===== src/rtl/div_pkg.sv =====
// Shared definitions for the sequential restoring divider:
// FSM state encoding and the step-counter width helper.
package div_pkg;

    typedef enum logic [1:0] {
        ST_IDLE = 2'd0,
        ST_RUN  = 2'd1,
        ST_DONE = 2'd2
    } state_t;

    // The counter must hold the value N itself, hence N+1 distinct values.
    function automatic int cnt_width(input int n);
        return $clog2(n + 1);
    endfunction

endpackage


===== src/rtl/div_step.sv =====
// One restoring-division iteration: shift {R,Q} left, trial-subtract the
// divisor from R and keep the difference only when it did not go negative.
module div_step #(
    parameter int N = 4
) (
    input  logic [N:0]   r,
    input  logic [N-1:0] q,
    input  logic [N-1:0] d,
    output logic [N:0]   r_next,
    output logic [N-1:0] q_next
);

    logic [2*N:0] rq_shift;
    logic [N:0]   r_shift;
    logic [N-1:0] q_shift;
    logic [N:0]   trial;

    // Shift, trial-subtract and select the new remainder/quotient bit.
    always_comb begin
        // R never exceeds the divisor, so its top bit is always 0 before the shift.
        rq_shift = {r, q} << 1;
        r_shift  = rq_shift[2*N:N];
        q_shift  = rq_shift[N-1:0];
        trial    = r_shift - {1'b0, d};
        if (!trial[N]) begin
            r_next = trial;
            q_next = q_shift | {{(N-1){1'b0}}, 1'b1};
        end else begin
            r_next = r_shift;
            q_next = q_shift;
        end
    end

endmodule


===== src/rtl/seq_divider.sv =====
// Multi-cycle unsigned divider, one quotient bit per clock.
// Holds the FSM, step counter, working registers and result registers.
module seq_divider
    import div_pkg::*;
#(
    parameter int N = 4
) (
    input  logic         clk,
    input  logic         rst_n,
    input  logic         start,
    input  logic [N-1:0] a,
    input  logic [N-1:0] b,
    output logic         busy,
    output logic         done,
    output logic [N-1:0] quotient,
    output logic [N-1:0] remainder,
    output logic         div_by_zero
);

    localparam int CW = cnt_width(N);

    state_t         state_reg;
    state_t         state_next;
    logic [CW-1:0]  cnt_reg;
    logic [N-1:0]   q_reg;
    logic [N-1:0]   d_reg;
    logic [N:0]     r_reg;
    logic [N:0]     r_step;
    logic [N-1:0]   q_step;
    logic           accept;
    logic           last_step;

    div_step #(.N(N)) u_step (
        .r      (r_reg),
        .q      (q_reg),
        .d      (d_reg),
        .r_next (r_step),
        .q_next (q_step)
    );

    // A new operation can be taken whenever the engine is not iterating.
    assign accept    = start && (state_reg != ST_RUN);
    assign last_step = (state_reg == ST_RUN) && (cnt_reg == CW'(1));

    // Next-state decode; a zero divisor skips straight to DONE.
    always_comb begin
        state_next = state_reg;
        case (state_reg)
            ST_IDLE, ST_DONE: begin
                if (accept) begin
                    state_next = (b == '0) ? ST_DONE : ST_RUN;
                end else begin
                    state_next = ST_IDLE;
                end
            end
            ST_RUN: begin
                if (last_step) begin
                    state_next = ST_DONE;
                end
            end
            default: state_next = ST_IDLE;
        endcase
    end

    // State register with busy/done registered from the upcoming state.
    always_ff @(posedge clk or negedge rst_n) begin
        if (!rst_n) begin
            state_reg <= ST_IDLE;
            busy      <= 1'b0;
            done      <= 1'b0;
        end else begin
            state_reg <= state_next;
            busy      <= (state_next == ST_RUN);
            done      <= (state_next == ST_DONE);
        end
    end

    // Working registers: load on accept, iterate while running.
    always_ff @(posedge clk or negedge rst_n) begin
        if (!rst_n) begin
            q_reg   <= '0;
            d_reg   <= '0;
            r_reg   <= '0;
            cnt_reg <= '0;
        end else if (accept) begin
            q_reg   <= a;
            d_reg   <= b;
            r_reg   <= '0;
            cnt_reg <= CW'(N);
        end else if (state_reg == ST_RUN) begin
            q_reg   <= q_step;
            r_reg   <= r_step;
            cnt_reg <= cnt_reg - CW'(1);
        end
    end

    // Result registers change only when an operation completes.
    always_ff @(posedge clk or negedge rst_n) begin
        if (!rst_n) begin
            quotient    <= '0;
            remainder   <= '0;
            div_by_zero <= 1'b0;
        end else if (accept && (b == '0)) begin
            quotient    <= '1;
            remainder   <= a;
            div_by_zero <= 1'b1;
        end else if (last_step) begin
            quotient    <= q_step;
            remainder   <= r_step[N-1:0];
            div_by_zero <= 1'b0;
        end
    end

endmodule


===== config.mk =====
export PLATFORM = ihp-sg13g2
export DESIGN_NAME = seq_divider
export DESIGN_NICKNAME = d
export VERILOG_FILES = /design/src/rtl/div_pkg.sv /design/src/rtl/div_step.sv /design/src/rtl/seq_divider.sv
export SDC_FILE = /design/constraint.sdc
export NUM_CORES = 1
export LEC_CHECK = 0
export BUFFER_PORTS_ARGS = -buffer_cell sg13g2_buf_2
export CAP_MARGIN = 20
export CORE_UTILIZATION = 50
export CTS_CLUSTER_DIAMETER = 100
export CTS_CLUSTER_SIZE = 8
export DETAILED_ROUTE_END_ITERATION = 10
export GPL_TIMING_DRIVEN = 1
export PLACE_DENSITY = 0.79
export SYNTH_ARGS = -nofsm -noshare
export SYNTH_HDL_FRONTEND = slang
export SYNTH_SLANG_ARGS = --single-unit

===== constraint.sdc =====
create_clock -name clk -period 2.1 [get_ports clk]
set_clock_uncertainty 0.15 [all_clocks]
set_input_delay 0 -clock clk [delete_from_list [all_inputs] [get_ports clk]]
set_output_delay 0 -clock clk [all_outputs]
set_load 0.02 [all_outputs]

==> summary.txt, run 1 <==
Worst-path clk slew: 0.05 ns
synth top area cells: dfrbpq_1, mux2_1, o21ai_1
cell taking the most area after synthesis: dfrbpq_1
aggregate negative setup slack: 0 ns
fraction of the mapped netlist area in compound gates: 16.2%
setup ws final: 0.537 ns
register-to-register setup slack: 0.54 ns
die height: 108 um
maximum achievable frequency: 640 MHz
DP Worst Slack: 0.570 ns
post-route minimum period: 1.56 ns
worst hold path type: reg2reg
number of distinct standard cells referenced by the synthesized netlist: 29
Core Rows: 18
Placer Congestion: 0.491
first-pass GRT wire length: 8700 um
routed wire length: 5340 um
placeable core region: 4930 um2
arrival time at the worst endpoint: 1.49 ns
synthesized netlist net count: 180
number of H-tree levels: 2
all-layer global routing usage: 6.56%
Longest Clk Path Bufs: 2
quantity of I/O buffers inserted on ports: 21
count of state elements after synthesis: 26
maximum resistive drop on vdd: 0.00540 V
GRT Residual Overflow: 0
outcome: finished clean
combinational family with the most area after synthesis: simple AND/OR/NAND/NOR gates
data required time at the worst endpoint: 2.03 ns
Area Overhead vs Synth: 17.3%
first-pass iteration count of the detailed router: 4
proportion of synthesized area in mux cells: 6.10%
Die Area: 11700 um2
Total Power: 2.20 mW
die width: 108 um
DP Cell Count: 194
Tap Count: 0
Crit Reg-Reg Startpoint: done$_DFF_PN0_
post-cts resize count: 0
initial antenna violation count: 0
area share of and/or/nand/nor cells after synthesis: 23.4%
Post-layout nets: 222
critical path's slowest cell: nor2_1
share of layout cells above drive strength 1: 14.7%
areal power density over the cells: 699 nW/um2
Yosys Warn Count: 1
final hold viol count: 0
I/O pin count: 22
number of max-fanout violations in the final report: 0
total via count after detailed routing: 1388
pin count of the biggest net entering global routing: 9
placed wire-length estimate after detailed placement: 4030 um
synthesized area per cell: 15.8 um2
remaining design rule violation count: 0
sort of element at the start of the critical path: register
TritonCTS sink count: 26
number of violations reported at the end of detailed-routing iteration 0: 167
total non-filler cell area in the finished layout: 3140 um2
Worst Setup EP: remainder[1]$_DFFE_PN0P_
LEAKAGE: 129 nW
Rel. slew slack: 85.3%
remaining number of nets flagged by the antenna check after routing: 0
Critical Path Max Stage Delay: 0.34 ns
setup repair after global routing missed its margin: false
maximum net fanout on the critical path: 8
vias in the first global route: 1382
crit end category: register
Root Buffer: buf_4
number of setup violations in the final report: 0
final non-filler cell total: 211
slew at the pin closest to its max-slew limit: 0.368 ns
sequential cell area fraction in the yosys report: 47.6%
XOR/XNOR Fraction of Synth Area: 2.17%
clock tree from TritonCTS: done
placed cell areas: 2900 um2
clock buffer count from CTS: 5
R2R Path End: remainder[1]$_DFFE_PN0P_
area share of the largest cell type after synthesis: 47.6%
Post-Synthesis Cell Area: 2680 um2
count of inserted antenna diode cells: 0
average wire per cell in the routed design: 25.3 um
list of cells traversed by the critical path: nand2b_2, nand2_2, nor2_1, nor2_2, a221oi_1, nand2_1
type of the worst setup path: reg2reg
count of mapped cells out of synthesis: 169
Initial Utilization: 54.3%
vias per cell: 6.58
Final Slew Violations: 0
launching element of the worst setup path: done$_DFF_PN0_
number of cells traversed by the worst register-to-register path: 6
ratio of final minimum period to clock period: 74.4%
number of max-cap violations: 0
insertion delay to the later sink of the worst-skew pair: 0.20 ns
-- synth_stat cells --
cell type and number:
o21ai_1 18, inv_2 1, nor4_1 4, a221oi_1 6, nor4_2 1, xnor2_1 3, a21oi_1 9, a21o_1 2
inv_1 14, mux2_1 9, nand2b_2 1, or3_1 1, or4_1 1, nor2b_1 4, nor2_1 9, nand3b_1 2
nand3_1 9, xor2_1 1, nand2b_1 9, dfrbpq_1 26, a22oi_1 7, nor3_1 10, and3_1 1, buf_1 4
nand2_1 12, buf_2 1, nor2_2 1, nand2_2 1, or2_1 2
-- stage by stage --
| stage | utilization (%) | hold WS [ns] |
|---|---|---|
| detailed placement | 58.7 | 0.0540 |
| global placement | 58.7 | 0.0525 |
| floorplan | - | -0.0530 |
| global route | 63.7 | 0.167 |
| finish | 63.7 | 0.141 |
| CTS | 63.7 | 0.145 |
-- worst min-delay path by stage --
stage          cells after the start                     from                      end  slack [ns]
6_report                           2  quotient[2]$_DFFE_PN0P_  quotient[2]$_DFFE_PN0P_        0.14
5_1_grt                            2  quotient[2]$_DFFE_PN0P_  quotient[2]$_DFFE_PN0P_        0.17
4_1_cts                            2  quotient[2]$_DFFE_PN0P_  quotient[2]$_DFFE_PN0P_        0.15
3_5_place_dp                       2                     b[1]     d_reg[1]$_DFFE_PN0P_        0.05
3_3_place_gp                       2                     b[2]     d_reg[2]$_DFFE_PN0P_        0.05
2_1_floorplan                      0                    rst_n   cnt_reg[0]$_DFFE_PN0P_       -0.05
-- power breakdown --
part	switching [mW]	internal [mW]
sequential	0.112	0.981
clock	0.112	0.0911
combinational	0.530	0.372
total	0.754	1.44
-- placed cells by master, fill, tap and decap left out, types with 2 or more instances in the layout --
cell and n:
dfrbpq_1 26, buf_2 21, o21ai_1 18, inv_1 16, nand2_1 12, nor3_1 10
dlygate4sd3_1 10, nand2b_1 9, nor2_1 9, a21oi_1 9, mux2_1 9, nand3_1 9
buf_1 9, a22oi_1 7, a221oi_1 6, buf_4 5, nor2b_1 4, nor4_1 4
xnor2_1 3, a21o_1 2, nand3b_1 2, or2_1 2
-- area by class of cell --
| cell class | instances | area (um2) |
|---|---|---|
| inverter | 15 | 83.5 |
| multi-input combinational | 123 | 1280 |
| fill | 264 | 1790 |
| sequential | 26 | 1270 |
| clock buffer | 5 | 72.6 |
| clock inverter | 2 | 10.9 |
| timing repair buffer | 40 | 419 |
-- layer usage --
metal	track usage, %	routed length [um]	up-vias
Metal2	16.8	2760	625
Metal5	0	0	-
Metal1	-	-	705
Metal4	0.684	380	0
Metal3	9.79	2190	58
-- timing repair --
item	in CTS	in global routing
hold buffers	10	0
setup buffers	0	0
hold endpoints to repair	20	0
-- critical path, delay by kind of cell (launching register included) --
family	cells	cell delay, ns
flip-flops	1	0.20
AND/OR/NAND/NOR	5	0.91
AO/OA/AOI/OAI	1	0.18
-- cell families after synthesis --
logic type | after synthesis
flops | 26
compound gates | 42
xor+xnor | 4
mux | 9
buf+inv | 20
simple gates | 68
No activity file was read; power rests on OpenSTA's default activity.
==> run 2: changes to the inputs <==
--- a/config.mk
+++ b/config.mk
@@ -12,7 +12,7 @@
 export CTS_CLUSTER_SIZE = 8
 export DETAILED_ROUTE_END_ITERATION = 10
 export GPL_TIMING_DRIVEN = 1
-export PLACE_DENSITY = 0.79
+export PLACE_DENSITY = 0.82
 export SYNTH_ARGS = -nofsm -noshare
 export SYNTH_HDL_FRONTEND = slang
 export SYNTH_SLANG_ARGS = --single-unit
==> constraint.sdc (replaced) <==
create_clock -name clk -period 1.27 [get_ports clk]
set_clock_uncertainty 0.15 [all_clocks]
set_input_delay 0 -clock clk [delete_from_list [all_inputs] [get_ports clk]]
set_output_delay 0 -clock clk [all_outputs]
set_load 0.02 [all_outputs]
==> run 2 against run 1 <==
- largest power group unchanged
- the flow now finishes with violations (negative setup slack)
- clock power rose by 68%
- sequential share of layout area is 3.1 points lower
- largest cell class unchanged
- highest routed layer unchanged
- critical path depth rose by 3
==> summary.txt, run 2 (synthesis results as in run 1) <==
maximum resistive drop on vdd: 0.0177 V
arrival time at the worst endpoint: 1.32 ns
number of max-fanout violations in the final report: 0
areal power density over the cells: 1160 nW/um2
placed wire-length estimate after detailed placement: 4320 um
crit end category: register
quantity of I/O buffers inserted on ports: 21
Initial Utilization: 54.3%
I/O pin count: 22
Rel. slew slack: 90.8%
all-layer global routing usage: 7.26%
ratio of final minimum period to clock period: 109%
number of setup violations in the final report: 10
number of H-tree levels: 2
initial antenna violation count: 0
clock buffer count from CTS: 5
first-pass iteration count of the detailed router: 4
pin count of the biggest net entering global routing: 9
final hold viol count: 0
LEAKAGE: 117 nW
final non-filler cell total: 235
DP Cell Count: 211
sort of element at the start of the critical path: register
clock tree from TritonCTS: done
insertion delay to the later sink of the worst-skew pair: 0.20 ns
crit-path leading delay family: simple AND/OR/NAND/NOR gates
Post-layout nets: 245
tightest hold margin: 0.156 ns
Placer Congestion: 0.501
count of inserted antenna diode cells: 0
routed wire length: 6090 um
post-route minimum period: 1.39 ns
placeable core region: 4930 um2
vias in the first global route: 1483
share of layout cells above drive strength 1: 24.3%
data required time at the worst endpoint: 1.20 ns
Longest Clk Path Bufs: 2
vias per cell: 6.51
remaining number of nets flagged by the antenna check after routing: 0
total via count after detailed routing: 1529
cell occurring most often along the worst timing path: buf_2
Worst-path clk slew: 0.05 ns
outcome: finished with violations
remaining design rule violation count: 0
die width: 108 um
slew at the pin closest to its max-slew limit: 0.230 ns
TritonCTS sink count: 26
commonest cells after routing, fill and taps aside: buf_1, buf_2, dfrbpq_1
list of cells traversed by the critical path: buf_2, nand2b_1, a221oi_1, buf_1, nor3_2, buf_2, nor3_1, nor4_2, nand2_1
Tap Count: 0
first-pass GRT wire length: 9690 um
most frequent standard cell in the layout excluding fill and tap cells: buf_1
Root Buffer: buf_4
die height: 108 um
type of the worst setup path: reg2reg
worst hold path type: reg2reg
crit path buf inv count: 3
average wire per cell in the routed design: 25.9 um
Area Overhead vs Synth: 28.1%
number of violations reported at the end of detailed-routing iteration 0: 200
violated checks: negative setup slack
Die Area: 11700 um2
maximum achievable frequency: 721 MHz
setup repair after global routing missed its margin: true
setup ws final: -0.117 ns
number of max-cap violations: 0
maximum net fanout on the critical path: 4
Core Rows: 18
critical path's slowest cell: a221oi_1
Critical Path Max Stage Delay: 0.22 ns
Final Slew Violations: 0
GRT Residual Overflow: 0
-- run 2: changes by cell type in the layout (fill, tap and decap cells not counted), sizes merged --
cell	change
buf	+24
-- run 2: worst paths after layout --
path	start	end	slack, ns	depth (start not counted)
hold / removal	quotient[2]$_DFFE_PN0P_	quotient[2]$_DFFE_PN0P_	0.16	2
min in group asynchronous	rst_n	done$_DFF_PN0_	0.23	2
max in group asynchronous	rst_n	d_reg[1]$_DFFE_PN0P_	0.45	3
setup / recovery	d_reg[0]$_DFFE_PN0P_	remainder[1]$_DFFE_PN0P_	-0.12	9
hold reg to reg	quotient[2]$_DFFE_PN0P_	quotient[2]$_DFFE_PN0P_	0.16	2
setup reg to reg	d_reg[0]$_DFFE_PN0P_	remainder[1]$_DFFE_PN0P_	-0.12	9
-- run 2: what timing repair did --
item                                   in CTS  in global routing
resized for setup                          17                  4
setup buffers                               4                  2
endpoints found under the hold margin      16                  0
setup endpoints to repair                   7                 10
hold buffers                               10                  0
pin swaps                                   9                 10
-- run 2: cell type report --
cell class / instances / area (um2)
clock buffers: 6 / 79.8
clock inverters: 2 / 10.9
fillers: 224 / 1500
inverters: 15 / 85.3
multi-input cells: 123 / 1370
flip-flops and latches: 26 / 1280
repair buffers: 63 / 602
-- run 2: worst reg2reg max path: cells and delay by family (launching register included) --
| kind | cells | stage delay (ns) |
|---|---|---|
| AND/OR/NAND/NOR | 5 | 0.40 |
| flip-flops | 1 | 0.19 |
| buffers and inverters | 3 | 0.32 |
| AO/OA/AOI/OAI | 1 | 0.22 |
-- run 2: per-layer routing --
metal	vias up	wire, um	GRT usage (%)	part of all wire (%)
Metal1	751	-	-	-
Metal2	700	3280	20.5	54
Metal3	78	2400	9.82	39
Metal4	0	415	0.161	6.8
Metal5	-	0	0	0
-- run 2: power by group --
group	total [mW]	switching [mW]	internal, mW
combinational	1.83	1.04	0.792
sequential	1.83	0.189	1.64
clock	0.341	0.181	0.159
-- run 2: stage by stage --
stage	power [mW]	utilization (%)	worst slack, ns	setup TNS [ns]	cell area (um2)
after global routing	4.23	69.6	-0.191	-1.37	3430
after detailed placement	3.40	61.7	-0.0912	-0.351	3040
final	4.00	69.6	-0.117	-0.652	3430
after CTS	3.87	69.1	-0.0225	-0.0508	3410
after floorplan	2.86	-	-0.0327	-0.0334	2690
after global placement	3.31	61.7	0.0164	0	3040
==> run 3: changes to the inputs <==
--- a/config.mk
+++ b/config.mk
@@ -8,6 +8,7 @@
 export BUFFER_PORTS_ARGS = -buffer_cell sg13g2_buf_2
 export CAP_MARGIN = 20
 export CORE_UTILIZATION = 50
+export CTS_BUF_LIST = sg13g2_buf_4
 export CTS_CLUSTER_DIAMETER = 100
 export CTS_CLUSTER_SIZE = 8
 export DETAILED_ROUTE_END_ITERATION = 10
==> run 3 against run 2 <==
- the run still ends with negative setup slack unresolved
- via count about the same
- power about the same
- first-iteration DRC count up 1.0%
- non-clock buffer count unchanged
==> summary.txt, run 3 (synthesis results as in run 1) <==
routed wire length: 6110 um
GRT Residual Overflow: 0
Metal4 WL: 408 um
crit path buf inv count: 3
Core Rows: 18
top routing layer used: Metal4
arrival time at the worst endpoint: 1.32 ns
all-layer global routing usage: 7.26%
number of max-fanout violations in the final report: 0
Worst-path clk slew: 0.05 ns
launching element of the worst setup path: d_reg[0]$_DFFE_PN0P_
cell occurring most often along the worst timing path: buf_2
Metal3 WL: 2400 um
quantity of I/O buffers inserted on ports: 21
number of max-cap violations: 0
die height: 108 um
Initial Utilization: 54.3%
first-pass GRT wire length: 9690 um
post-route minimum period: 1.39 ns
Final Slew Violations: 0
Longest Clk Path Bufs: 2
count of inserted antenna diode cells: 0
final hold viol count: 0
total via count after detailed routing: 1528
ratio of final minimum period to clock period: 109%
Total Power: 3.99 mW
placeable core region: 4930 um2
Crit Reg-Reg Startpoint: d_reg[0]$_DFFE_PN0P_
sort of element at the start of the critical path: register
tightest hold margin: 0.156 ns
I/O pin count: 22
placed wire-length estimate after detailed placement: 4320 um
DP Worst Slack: -0.0912 ns
worst hold path type: reg2reg
register-to-register setup slack: -0.12 ns
setup repair after global routing missed its margin: true
list of cells traversed by the critical path: buf_2, nand2b_1, a221oi_1, buf_1, nor3_2, buf_2, nor3_1, nor4_2, nand2_1
Root Buffer: buf_4
initial antenna violation count: 0
Rel. slew slack: 90.8%
LEAKAGE: 117 nW
clock buffer count from CTS: 5
critical path's slowest cell: a221oi_1
crit-path leading delay family: simple AND/OR/NAND/NOR gates
WL Metal2: 3300 um
Die Area: 11700 um2
first-pass iteration count of the detailed router: 4
number of setup violations in the final report: 10
crit end category: register
maximum achievable frequency: 720 MHz
clock tree from TritonCTS: done
vias in the first global route: 1483
Finished Core Util: 69.5%
maximum net fanout on the critical path: 4
outcome: finished with violations
share of layout cells above drive strength 1: 24.3%
maximum resistive drop on vdd: 0.0177 V
areal power density over the cells: 1160 nW/um2
pin count of the biggest net entering global routing: 9
number of H-tree levels: 2
number of violations reported at the end of detailed-routing iteration 0: 202
remaining number of nets flagged by the antenna check after routing: 0
average wire per cell in the routed design: 26.0 um
Tap Count: 0
Placer Congestion: 0.501
Critical Path Max Stage Delay: 0.21 ns
setup ws final: -0.119 ns
insertion delay to the later sink of the worst-skew pair: 0.20 ns
type of the worst setup path: reg2reg
aggregate negative setup slack: -0.677 ns
Post-layout nets: 245
violated checks: negative setup slack
data required time at the worst endpoint: 1.20 ns
slew at the pin closest to its max-slew limit: 0.230 ns
vias per cell: 6.50
die width: 108 um
Area Overhead vs Synth: 28.0%
remaining design rule violation count: 0
commonest cells after routing, fill and taps aside: buf_2, buf_1, dfrbpq_1
source of the worst hold timing path: quotient[2]$_DFFE_PN0P_
TritonCTS sink count: 26
==> run 3: changes by cell type in the layout (fill, tap and decap cells not counted) <==
cell	delta
inv_1	+1
buf_1	-1
==> run 3: stage by stage <==
stage	cell area (um2)	cells
floorplan	2690	169
global placement	3040	211
detailed placement	3040	211
CTS	3410	233
global route	3430	235
finish	3430	235
==> run 3: final timing paths <==
kind                       cells past startpoint                        to
min reg2reg                                    2   quotient[2]$_DFFE_PN0P_
max in group asynchronous                      3      d_reg[1]$_DFFE_PN0P_
max                                            9  remainder[1]$_DFFE_PN0P_
max reg2reg                                    9  remainder[1]$_DFFE_PN0P_
min in group asynchronous                      2            done$_DFF_PN0_
min                                            2   quotient[2]$_DFFE_PN0P_
==> run 3: power by group <==
| group | switching [mW] | internal [mW] |
|---|---|---|
| clock | 0.183 | 0.153 |
| combinational | 1.04 | 0.792 |
| sequential | 0.190 | 1.64 |
==> run 3: routing by layer <==
layer   vias up  global-route usage [%]
Metal5        -                       0
Metal4        0                   0.161
Metal3       77                    9.82
Metal2      701                    20.5
Metal1      750                       -
==> run 3: cell type report <==
cell class | instances | area (um2)
Clock buffer | 5 | 72.6
Timing Repair Buffer | 63 | 602
Multi-Input combinational cell | 123 | 1370
Inverter | 15 | 85.3
Fill cell | 225 | 1500
Clock inverter | 3 | 16.3
Sequential cell | 26 | 1280
==> run 3: tightest hold or removal path, stage by stage (launching register included) <==
cell      delay, ns
dfrbpq_1       0.19
inv_1          0.04
a22oi_1        0.05
==> run 3: what timing repair did <==
item                                    4_1_cts  5_1_grt
hold buffers                                 10        0
gates resized for setup                      17        4
endpoints found under the setup margin        7       10
setup buffers                                 4        2
hold endpoints to repair                     16        0
pin swaps                                     9       10
